`config.mk`:
```
export PLATFORM = asap7
export DESIGN_NAME = bin_to_bcd_seq
export DESIGN_NICKNAME = d
export VERILOG_FILES = /design/src/rtl/bin_to_bcd_seq_pkg.sv /design/src/rtl/bin_to_bcd_seq_bcd_add3.sv /design/src/rtl/bin_to_bcd_seq.sv
export SDC_FILE = /design/constraint.sdc
export NUM_CORES = 1
export LEC_CHECK = 0
export ABC_CLOCK_PERIOD_IN_PS = 190
export BUFFER_PORTS_ARGS = -buffer_cell BUFx4_ASAP7_75t_R
export CAP_MARGIN = 0
export CORE_ASPECT_RATIO = 0.5
export CORE_MARGIN = 1
export CORE_UTILIZATION = 40
export CORNER = BC
export DETAILED_ROUTE_END_ITERATION = 8
export GPL_ROUTABILITY_DRIVEN = 0
export GPL_TIMING_DRIVEN = 0
export PLACE_DENSITY = 0.57
export REMOVE_ABC_BUFFERS = 1
export SYNTH_ARGS = -nofsm -noshare
export SYNTH_HDL_FRONTEND = slang
export SYNTH_SLANG_ARGS = --single-unit
```
`constraint.sdc`:
```
# times in ps, capacitances in fF
create_clock -name clk -period 190 [get_ports clk]
set_input_delay 19 -clock clk [delete_from_list [all_inputs] [get_ports clk]]
set_output_delay 19 -clock clk [all_outputs]
set_load 0.5 [all_outputs]
```
`src/rtl/bin_to_bcd_seq_pkg.sv`:
```
// Shared types and constants for the sequential binary-to-BCD converter.
// Latency: n/a (declarations only).
// Backpressure: n/a.
package bin_to_bcd_seq_pkg;

  // Converter control states
  typedef enum logic [1:0] {
    IDLE  = 2'd0,
    SHIFT = 2'd1,
    DONE  = 2'd2
  } state_t;

  // Bits per BCD digit
  localparam int DIGIT_W = 4;

  // Digits at or above this value get +3 before each shift
  localparam logic [DIGIT_W-1:0] ADD3_THRESH = 4'd5;

  // Minimum decimal digits needed to hold any WIDTH-bit value:
  // ceil(width * log10(2)), using log10(2) ~= 0.30103 in fixed point.
  function automatic int min_digits(input int width);
    return (width * 30103 + 99999) / 100000;
  endfunction

endpackage

```
`src/rtl/bin_to_bcd_seq_bcd_add3.sv`:
```
// Single-digit double-dabble correction: adds 3 to digits of 5 or more.
// Latency: combinational.
// Backpressure: none.
module bcd_add3
  import bin_to_bcd_seq_pkg::*;
(
  input  logic [DIGIT_W-1:0] din,
  output logic [DIGIT_W-1:0] dout
);

  // Pre-shift correction so the following left shift lands on a valid BCD digit
  always_comb begin
    dout = din;
    if (din >= ADD3_THRESH) dout = din + 4'd3;
  end

endmodule

```
`src/rtl/bin_to_bcd_seq.sv`:
```
// Sequential double-dabble binary-to-BCD converter, one input bit per clock.
// Latency: WIDTH+1 cycles from the edge sampling start to the done cycle.
// Backpressure: start is only accepted in IDLE; requests while busy are dropped.
module bin_to_bcd_seq
  import bin_to_bcd_seq_pkg::*;
#(
  parameter int WIDTH  = 16,
  parameter int DIGITS = 5
) (
  input  logic                      clk,
  input  logic                      rst_n,
  input  logic                      start,
  input  logic [WIDTH-1:0]          bin,
  output logic                      busy,
  output logic                      done,
  output logic [DIGIT_W*DIGITS-1:0] bcd,
  output logic                      overflow
);

  localparam int BCD_W = DIGIT_W * DIGITS;
  localparam int CNT_W = $clog2(WIDTH + 1);

  // With enough digits the top digit can never carry out, so overflow is constant 0
  localparam bit CAN_OVERFLOW = (DIGITS < min_digits(WIDTH));

  // Elaboration-time parameter range checks
  if (WIDTH < 4 || WIDTH > 32) begin : g_bad_width
    $error("bin_to_bcd_seq: WIDTH=%0d outside legal range 4..32", WIDTH);
  end
  if (DIGITS < 1 || DIGITS > 10) begin : g_bad_digits
    $error("bin_to_bcd_seq: DIGITS=%0d outside legal range 1..10", DIGITS);
  end

  state_t             state_q, state_d;
  logic [WIDTH-1:0]   shreg_q;
  logic [BCD_W-1:0]   work_q;
  logic [BCD_W-1:0]   work_adj;
  logic [CNT_W-1:0]   cnt_q;
  logic               ovf_acc_q;
  logic [BCD_W-1:0]   bcd_q;
  logic               ovf_q;
  logic               last_shift;

  // {carry_out, next working digits, next shift register}
  logic               carry_out;
  logic [BCD_W-1:0]   work_nxt;
  logic [WIDTH-1:0]   shreg_nxt;

  // One add-3 corrector per working digit
  for (genvar g = 0; g < DIGITS; g++) begin : g_add3
    bcd_add3 u_add3 (
      .din  (work_q[g*DIGIT_W +: DIGIT_W]),
      .dout (work_adj[g*DIGIT_W +: DIGIT_W])
    );
  end

  assign {carry_out, work_nxt, shreg_nxt} = {work_adj, shreg_q, 1'b0};
  assign last_shift = (state_q == SHIFT) && (cnt_q == CNT_W'(1));

  // State register
  always_ff @(posedge clk or negedge rst_n) begin
    if (!rst_n) state_q <= IDLE;
    else        state_q <= state_d;
  end

  // Next-state logic
  always_comb begin
    state_d = state_q;
    case (state_q)
      IDLE:    if (start)      state_d = SHIFT;
      SHIFT:   if (last_shift) state_d = DONE;
      DONE:                    state_d = IDLE;
      default:                 state_d = IDLE;
    endcase
  end

  // Status outputs decoded from state
  always_comb begin
    busy = (state_q != IDLE);
    done = (state_q == DONE);
  end

  // Shift/correct datapath, iteration counter and sticky overflow accumulator
  always_ff @(posedge clk or negedge rst_n) begin
    if (!rst_n) begin
      shreg_q   <= '0;
      work_q    <= '0;
      cnt_q     <= '0;
      ovf_acc_q <= 1'b0;
    end else if (state_q == IDLE && start) begin
      shreg_q   <= bin;
      work_q    <= '0;
      cnt_q     <= CNT_W'(WIDTH);
      ovf_acc_q <= 1'b0;
    end else if (state_q == SHIFT) begin
      shreg_q   <= shreg_nxt;
      work_q    <= work_nxt;
      cnt_q     <= cnt_q - CNT_W'(1);
      ovf_acc_q <= ovf_acc_q | carry_out;
    end
  end

  // Result registers load on the final shift so they are valid in the DONE cycle
  always_ff @(posedge clk or negedge rst_n) begin
    if (!rst_n) begin
      bcd_q <= '0;
      ovf_q <= 1'b0;
    end else if (last_shift) begin
      bcd_q <= work_nxt;
      ovf_q <= ovf_acc_q | carry_out;
    end
  end

  // Result outputs
  always_comb begin
    bcd      = bcd_q;
    overflow = CAN_OVERFLOW ? ovf_q : 1'b0;
  end

endmodule

```
==> summary.md, run 1 <==
| Metric | Value |
|---|---|
| Outcome | finished with violations |
| Failing checks | hold timing |
| Routed vias | 3330 |
| Final Hold Viols | 2 |
| Iter 0 DRT Violations | 142 |
| MaxCap Viol Count | 0 |
| Synth Instances | 316 |
| Final Skew | 2.51 ps |
| # setup viols final | 0 |
| Worst slew pin tran | 139 ps |
| Arrival time at the worst endpoint | 219 ps |
| CP startpoint kind | flip-flop |
| Yosys reg bits | 63 |
| Num Clock Sinks | 63 |
| Worst EP required | 222 ps |
| Root Driver | BUFx4 |
| Synth async-reset ratio | 100% |
| Ant diodes | 0 |
| Area of the multi-input gates | 19.3 um2 |
| Fmax | 5350 MHz |
| Yosys warns | 1 |
| Total wire length | 933 um |
| Synth Flop Type | DFFASRHQNx1 |
| Filler cells | 628 |
| CTS tree | done |
| Share of cells above drive strength 1 | 32.6% |
| DIE AREA | 167 um2 |
| Max clock buf depth | 2 |
| Area occupied by registers | 23.9 um2 |
| Area grow syn2layout | 24.9% |
| Die Y-Extent | 9.64 um |
| First-pass GRT wire length | 1.52 mm |
| Core ar. | 111 um2 |
| Initial Utilization | 42.1% |
| Largest net degree at the start of global routing | 64 |
| Cell variety after synth | 30 |
| Seq/Total Area, Yosys | 51.2% |
| Total GRT Usage | 7.29% |
| Power Density | 50000 nW/um2 |
| Crit-path max FO | 21 |
| CTS H-Tree Depth | 3 |
| HPWL Detailed | 551 um |
| Crit path kind | flip-flop to flip-flop |
| Hold/Removal Path Class | primary input to async pin |
| Slew HR | 56.5% |
| Final #Nets | 459 |
| CTS clock-pin slew for the worst setup and hold paths | 16 ps |
| Grt ovf | 0 |
| ANT nets after route | 0 |
| Vias/cell | 6.67 |
| Leakage | 27.4 nW |
| Buffers on Ports | 40 |
| Crit. End Element | flip-flop |
| TritonRoute pass-1 iters | 3 |
| Hold slack | -0.335 ps |
| DRC errors left | 0 |
| Fin. max-slew vios | 0 |
| Tot Pwr | 2.92 mW |
| Worst skew pair latency | 46 ps |
| Worst vdd ir | 9.55 mV |
| Avg Synthesized Cell Area | 0.148 um2 |
| Routed length per placed instance | 1.87 um |
| Clock buffer count from CTS | 9 |
| M3 WL | 436 um |
| Post-layout min period | 187 ps |
| Number of global-route vias before repair | 3077 |
| Number of cell rows | 27 |
| Final period util | 98.3% |
| M2 Routed Length | 391 um |
| I/O Pins | 42 |
| TNS Setup | 0 ps |
| Mapped cell area | 46.7 um2 |
| Unrepaired setup endpoints after global routing | false |
| Die Wd | 17.3 um |
| M4 WL | 79 um |
## layout make-up
class	count	share of cell area [%]
multi-input combinational	183	33.1
timing repair buffer	66	10.8
inverter	53	4.15
clock buffer	15	3.40
tap	54	2.70
tie	64	4.80
clock inverter	1	0.125
sequential	63	41.0
## layer usage
| layer | track usage, % | part of all wire (%) |
|---|---|---|
| M6 | 0 | 0 |
| M7 | 0 | 0 |
| M2 | 17.3 | 42 |
| M5 | 2.18 | 2.8 |
| M4 | 2.56 | 8.5 |
| M3 | 13.7 | 47 |
## state kept, by name (all words and copies together) (netlist names)
register and count:
bcd 20, shreg_q 16, cnt_q 5, state_q 2, work_q 20
## path summary, 6_finish.rpt
path | start | depth (start not counted) | slack (ps) | end
setup reg to reg | state_q[1] | 5 | 3 | bcd[8]
max in group asynchronous | rst_n | 2 | 147 | work_q[6]
hold / removal | rst_n | 2 | -0.3 | shreg_q[12]
hold reg to reg | bcd[15] | 1 | 41 | bcd[15]
min in group clk | bin[14] | 3 | 2 | shreg_q[14]
setup / recovery | state_q[1] | 5 | 3 | bcd[8]
## logic make-up (layout without fill, tap and decap cells)
kind of cell | count (synthesis) | count (layout) | share of synthesized area [%]
flops | 63 | 63 | 51.2
xor+xnor | 5 | 5 | 1.72
simple gates | 67 | 69 | 13.6
buf+inv | 70 | 135 | 8.40
other cells | 2 | 64 | 0.187
compound gates | 109 | 109 | 24.9
## what timing repair did
item | 4_1_cts | 5_1_grt
endpoints found under the setup margin | 65 | 9
gates cloned | 2 | 0
endpoints found under the hold margin | 44 | 3
pin swaps | 2 | 1
hold buffers | 13 | 3
resized for setup | 11 | 0
setup buffers | 8 | 2
## where the power goes
group / internal, mW / switching, mW / total [mW] / leakage, nW
registers: 0.831 / 0.213 / 1.04 / 7.15
clock network: 0.263 / 0.179 / 0.442 / 1.69
logic: 0.765 / 0.666 / 1.43 / 18.6
## layout by cell type, fill, tap and decap left out, types with 2 or more instances in the layout
cell / n
OA21x2: 17
OR3x1: 12
XNOR2x2: 4
AO21x1: 28
AOI21x1: 15
BUFx3: 7
AO32x1: 17
NAND2x1: 17
INVx3: 2
INVx1: 50
BUFx8: 3
DFFASRHQNx1: 63
AND3x1: 2
AO221x1: 2
NOR2x1: 4
BUFx6f: 2
BUFx12: 2
BUFx4: 49
BUFx2: 17
OAI21x1: 16
AO21x2: 7
AND4x1: 2
TIEHIx1: 63
OA211x2: 6
NAND3x1: 5
OR2x2: 2
AND2x2: 18
## cell usage after synthesis, types with 3 or more instances
cell type | number | area share [%]
DFFASRHQNx1 | 63 | 51
INVx1 | 51 | 4.8
AO21x1 | 28 | 5.2
AND2x2 | 19 | 3.6
AO32x1 | 17 | 4.2
NAND2x1 | 17 | 3.2
OA21x2 | 17 | 3.7
OAI21x1 | 16 | 4.0
AOI21x1 | 15 | 3.7
OR3x1 | 12 | 2.2
BUFx2 | 10 | 1.6
AO21x2 | 7 | 1.5
OA211x2 | 6 | 1.5
BUFx3 | 5 | 0.94
NAND3x1 | 5 | 1.7
NOR2x1 | 5 | 0.94
XNOR2x2 | 4 | 1.4
AND3x1 | 3 | 0.56
## per-stage QoR
stage | std cells | setup WS [ps] | cell area, um2 | hold slack [ps] | utilization, %
after floorplan | 361 | -101 | 47.8 | 2.10 | -
after global placement | 455 | -163 | 53.5 | 39.3 | 48.2
after detailed placement | 455 | -165 | 53.5 | 40.1 | 48.2
after CTS | 494 | 2.67 | 57.9 | 0.0507 | 52.2
after global routing | 499 | 1.97 | 58.3 | 0.0673 | 52.5
final | 499 | 3.14 | 58.3 | -0.335 | 52.5
## worst max-delay path, stage by stage, from the launching register on
cell and delay, ps:
DFFASRHQNx1 57, INVx2 15, OR5x2 42, INVx5 20
AND2x2 20, AO21x2 11
Power figures use the tool's default switching activity.
==> inputs of run 2 (changes only) <==
ABC_AREA = 1   (was unset)
==> run 2 against run 1 <==
Compared with the run above:
- the flow now finishes without violations
- critical path depth down 2
- critical endpoint is now done
- power grew 9.7%
- combinational power grew 22%
- fmax up 2.6%
- largest power group unchanged
- hold slack better by 2.5 ps
- routed wire length grew 4.8%
- area after synthesis is 12% higher
==> summary.md, run 2 <==
| Metric | Value |
|---|---|
| Outcome | complete, no violations |
| Synth Flop Type | DFFASRHQNx1 |
| Crit-path max FO | 5 |
| CTS tree | done |
| Dpl ws | -259 ps |
| Final Hold Viols | 0 |
| CP startpoint kind | flip-flop |
| Final Skew | 2.99 ps |
| Seq/Total Area, Yosys | 45.5% |
| Root Driver | BUFx4 |
| Crit path kind | flip-flop to output port |
| Mapped cell area | 52.4 um2 |
| Top cell type by total area after synthesis | DFFASRHQNx1 |
| Worst R2R Start | state_q[1] |
| Number of cell rows | 29 |
| Clock buffer count from CTS | 9 |
| Iter 0 DRT Violations | 80 |
| Final setup margin | 7.89 ps |
| Share of cells above drive strength 1 | 33.9% |
| Fin. max-slew vios | 0 |
| Worst skew pair latency | 46 ps |
| Flop-to-flop setup slack | 10 ps |
| Hold Path End | shreg_q[15] |
| Routed length per placed instance | 1.76 um |
| Reg2Reg Depth | 7 |
| Initial Utilization | 41.5% |
| Post-layout min period | 182 ps |
| Top-count cell post-synth | INVx1 |
| Unrepaired setup endpoints after global routing | false |
| Worst Min Path Start | bin[15] |
| Total wire length | 978 um |
| CTS clock-pin slew for the worst setup and hold paths | 15 ps |
| Core ar. | 126 um2 |
| Leading cell type in the layout, fill and taps excluded | INVx1 |
| Dpl cell area | 59.2 um2 |
| Worst EP required | 171 ps |
| ANT nets after route | 0 |
| TritonRoute pass-1 iters | 3 |
| Fin util | 51.7% |
| CTS H-Tree Depth | 3 |
| Max clock buf depth | 2 |
| Final period util | 95.8% |
| Synth Instances | 350 |
| DIE AREA | 184 um2 |
| HPWL Detailed | 612 um |
| Grt ovf | 0 |
| Crit. End Element | output port |
| Total GRT Usage | 7.17% |
| Avg Synthesized Cell Area | 0.150 um2 |
| R2r endpoint | bcd[16] |
| Number of global-route vias before repair | 3473 |
| Largest net degree at the start of global routing | 64 |
| # setup viols final | 0 |
| Most frequent cells in the layout | 64 x INVx1, 63 x DFFASRHQNx1, 63 x TIEHIx1 |
| MaxCap Viol Count | 0 |
| Num Clock Sinks | 63 |
| Area grow syn2layout | 24.5% |
| Ant diodes | 0 |
| Fmax | 5490 MHz |
| Yosys top cell area share | 45.5% |
| Yosys warns | 1 |
| First-pass GRT wire length | 1.65 mm |
| Vias/cell | 6.13 |
| Die Wd | 18.2 um |
| Top post-synthesis cells by count | 65 x INVx1, 63 x DFFASRHQNx1, 51 x OAI21x1, 32 x NAND2x2, 29 x NAND2x1 |
| Power Density | 49000 nW/um2 |
| Design area | 65.3 um2 |
| Hold/Removal Path Class | primary input to flip-flop |
| DRC errors left | 0 |
| Final #Nets | 513 |
| Arrival time at the worst endpoint | 163 ps |
| Routed vias | 3417 |
| WHS Path Cells | 4 |
| Cell variety after synth | 30 |
| Leakage | 32.6 nW |
| Worst slew pin tran | 117 ps |
| Die Y-Extent | 10.1 um |
| Area contributors post-synth | DFFASRHQNx1 46%, OAI21x1 11%, NAND2x2 8.9%, INVx1 5.4%, NAND2x1 4.8% |
| Slew HR | 63.4% |
| Yosys reg bits | 63 |
| Buffers on Ports | 40 |
| Synth async-reset ratio | 100% |
| Worst vdd ir | 12.3 mV |
| I/O Pins | 42 |
run 2: cell families after synthesis:
family | synth area share (%)
AOI/OAI and AO/OA | 23.4
buffers and inverters | 9.09
xor gates and xnor gates | 3.06
and+or+nand+nor | 18.8
other | 0.167
DFF | 45.5
run 2: cell type report:
cell class / count / area [um2]
well taps: 58 / 1.69
clock buffers: 15 / 1.94
clock inverters: 1 / 0.0729
inverters: 68 / 3.11
tie cells: 64 / 2.80
flip-flops and latches: 63 / 23.9
repair buffers: 84 / 7.68
fillers: 672 / 61.1
multi-input cells: 204 / 24.1
run 2: worst max-delay path, stage by stage (launching register included):
cell and delay [ps]:
DFFASRHQNx1 58, INVx1 28, NOR2x1 11, BUFx4 19
run 2: worst max path at each step:
stage | start | end | depth (start not counted)
global route | state_q[0] | done | 3
detailed placement | state_q[1] | bcd[0] | 6
CTS | state_q[0] | done | 3
floorplan | state_q[1] | bcd[0] | 6
finish | state_q[0] | done | 3
global placement | state_q[1] | bcd[0] | 6
run 2: routing by layer:
metal | share of wire (%) | routed length, um | global-route usage, % | vias up
M2 | 41 | 399 | 16.0 | 1954
M1 | - | - | - | 1322
M6 | 0 | 0 | 0 | 0
M4 | 5.9 | 58 | 2.45 | 31
M5 | 2.6 | 25 | 1.73 | 0
M7 | 0 | 0 | 0 | -
M3 | 51 | 494 | 14.7 | 110
run 2: stage by stage:
step	power (mW)	cells	TNS (ps)	hold slack (ps)
floorplan	2.41	396	-4747	2.10
global placement	2.69	494	-7193	37.4
detailed placement	2.72	494	-7221	37.7
CTS	3.22	552	0	0.00269
global route	3.33	557	0	0.162
finish	3.20	557	0	2.15
run 2: where the power goes:
part	switching (mW)	internal (mW)	total, mW
clock	0.182	0.258	0.440
sequential	0.207	0.808	1.02
combinational	0.987	0.759	1.75
run 2: what timing repair did:
action | CTS | global route
pin swaps | 4 | 0
resized for setup | 7 | 0
setup buffers | 10 | 1
endpoints found under the hold margin | 56 | 4
hold buffers | 29 | 4
setup endpoints to repair | 62 | 1
gates cloned | 3 | 0
==> inputs of run 3 (changes only) <==
CORE_UTILIZATION = 59   (was 40)
PLACE_DENSITY = 0.78   (was 0.57)
==> run 3 against run 2 <==
Compared with the run above:
- critical path depth increased by 4
- hold slack gained 0.20 ps
- routed wire length down 5.8%
- clock skew shrank 0.45 ps
- power hardly changed
- non-clock buffer count increased by 1
- final area decreased by 0.31%
- via count is 3.2% higher
- first-iteration DRC count decreased by 33%
- die area decreased by 28%
- critical path type is now flip-flop to flip-flop
- largest cell class unchanged
==> summary.md, run 3 (synthesis gave the netlist of run 2 again) <==
| Metric | Value |
|---|---|
| Outcome | complete, no violations |
| Vias/cell | 6.43 |
| Clock buffer count from CTS | 9 |
| CTS tree | done |
| Switching share of power | 42.9% |
| Ant diodes | 0 |
| I/O Pins | 42 |
| Iter 0 DRT Violations | 54 |
| TritonRoute pass-1 iters | 4 |
| Root Driver | BUFx4 |
| Number of cell rows | 24 |
| ANT nets after route | 0 |
| Routed vias | 3526 |
| Grt ovf | 0 |
| DRC errors left | 0 |
| Arrival time at the worst endpoint | 216 ps |
| Die Y-Extent | 8.67 um |
| Hold/Removal Path Class | primary input to async pin |
| Fmax | 5440 MHz |
| Crit path kind | flip-flop to flip-flop |
| Slew HR | 63.0% |
| Slowest cell on crit path | DFFASRHQNx1 |
| Power share of the clock group | 13.7% |
| Core ar. | 86.1 um2 |
| Largest net degree at the start of global routing | 64 |
| MaxCap Viol Count | 0 |
| Total GRT Usage | 9.17% |
| Final Hold Viols | 0 |
| Routed length per placed instance | 1.68 um |
| Most frequent cells in the layout | 64 x INVx1, 63 x DFFASRHQNx1, 63 x TIEHIx1 |
| Final period util | 96.8% |
| CP startpoint kind | flip-flop |
| Hold slack | 2.35 ps |
| Flop pwr share | 31.8% |
| Total wire length | 921 um |
| Max clock buf depth | 2 |
| Fin. max-slew vios | 0 |
| Leading cell type in the layout, fill and taps excluded | INVx1 |
| Logic pwr share | 54.5% |
| Leakage | 32.6 nW |
| Die Wd | 15.3 um |
| Crit. End Element | flip-flop |
| HPWL Detailed | 587 um |
| Psw | 1.37 mW |
| Final Skew | 2.54 ps |
| Tot Pwr | 3.20 mW |
| Crit-path max FO | 7 |
| DIE AREA | 133 um2 |
| CP peak stage delay | 53 ps |
| Worst slew pin tran | 118 ps |
| # setup viols final | 0 |
| Buffers on Ports | 40 |
| Worst vdd ir | 12.1 mV |
| Final #Nets | 514 |
| Num Clock Sinks | 63 |
| Number of global-route vias before repair | 3300 |
| CP Buf/Inv Count | 3 |
| CP top delay family | buffers and inverters |
| CP cell instances | INVx2 > NOR2x2 > BUFx4f > NAND3x2 > BUFx6f > NAND2x2 > NAND2x2 |
| CTS clock-pin slew for the worst setup and hold paths | 16 ps |
| Worst EP required | 222 ps |
| Area grow syn2layout | 24.2% |
| Power Density | 49200 nW/um2 |
| Unrepaired setup endpoints after global routing | false |
| CTS H-Tree Depth | 3 |
| CP most frequent cell | NAND2x2 |
| Initial Utilization | 60.9% |
| First-pass GRT wire length | 1.54 mm |
| Share of cells above drive strength 1 | 34.0% |
| Worst skew pair latency | 46 ps |
| Pint | 1.83 mW |
| Post-layout min period | 184 ps |
[run 3: cell count changes in the layout (fill, tap and decap cells not counted), sizes merged]
cell | before | now
BUF | 99 | 100
[run 3: through the flow]
| step | cell area (um2) | std cells | setup TNS (ps) | util, % | worst slack [ps] |
|---|---|---|---|---|---|
| after floorplan | 53.4 | 396 | -4747 | - | -193 |
| after global placement | 58.9 | 484 | -6873 | 68.4 | -250 |
| after detailed placement | 58.9 | 484 | -6970 | 68.4 | -252 |
| after CTS | 65.0 | 547 | 0 | 75.5 | 6.16 |
| after global routing | 65.1 | 548 | 0 | 75.6 | 0.690 |
| final | 65.1 | 548 | 0 | 75.6 | 6.12 |
[run 3: layout make-up]
type | instances | area [um2]
multi-input cells | 204 | 24.1
flip-flops and latches | 63 | 23.9
fillers | 406 | 21.0
repair buffers | 85 | 7.73
inverters | 68 | 3.11
tie cells | 64 | 2.80
clock buffers | 15 | 1.98
well taps | 48 | 1.40
clock inverters | 1 | 0.0729
[run 3: layer usage]
| metal | wire length [um] | GRT usage [%] |
|---|---|---|
| M2 | 328 | 21.4 |
| M3 | 458 | 17.4 |
| M4 | 107 | 3.79 |
| M5 | 26 | 2.53 |
| M6 | 0 | 0 |
| M7 | 0 | 0 |
[run 3: worst register-to-register path: stages (launching register included)]
cell         delay (ps)
DFFASRHQNx1          53
INVx2                16
NOR2x2               17
BUFx4f               23
NAND3x2              16
BUFx6f               19
NAND2x2              17
NAND2x2               9
[run 3: what timing repair did]
item / in CTS / in global routing
cloned: 3 / 0
hold buffers: 33 / 1
pin swaps: 4 / 0
setup endpoints to repair: 62 / 4
hold endpoints to repair: 60 / 1
setup buffers: 11 / 0
resized for setup: 7 / 1
[run 3: power groups by stage]
stage	clock [mW]	combinational [mW]	sequential, mW
4_1_cts	0.443	1.75	1.02
5_1_grt	0.458	1.82	1.03
6_report	0.440	1.74	1.02
3_5_place_dp	0	1.68	1.03
3_3_place_gp	0	1.66	1.02
2_1_floorplan	0	1.40	1.00
[run 3: final timing paths]
kind,slack (ps),endpoint,cells past startpoint,start
worst max-delay path,6,bcd[15],7,state_q[1]
worst min-delay path,2,bcd[15],2,rst_n
worst max register to register,6,bcd[15],7,state_q[1]
worst min register to register,38,shreg_q[15],1,shreg_q[15]
max in group asynchronous,156,shreg_q[11],2,rst_n
min in group clk,11,cnt_q[3],4,start
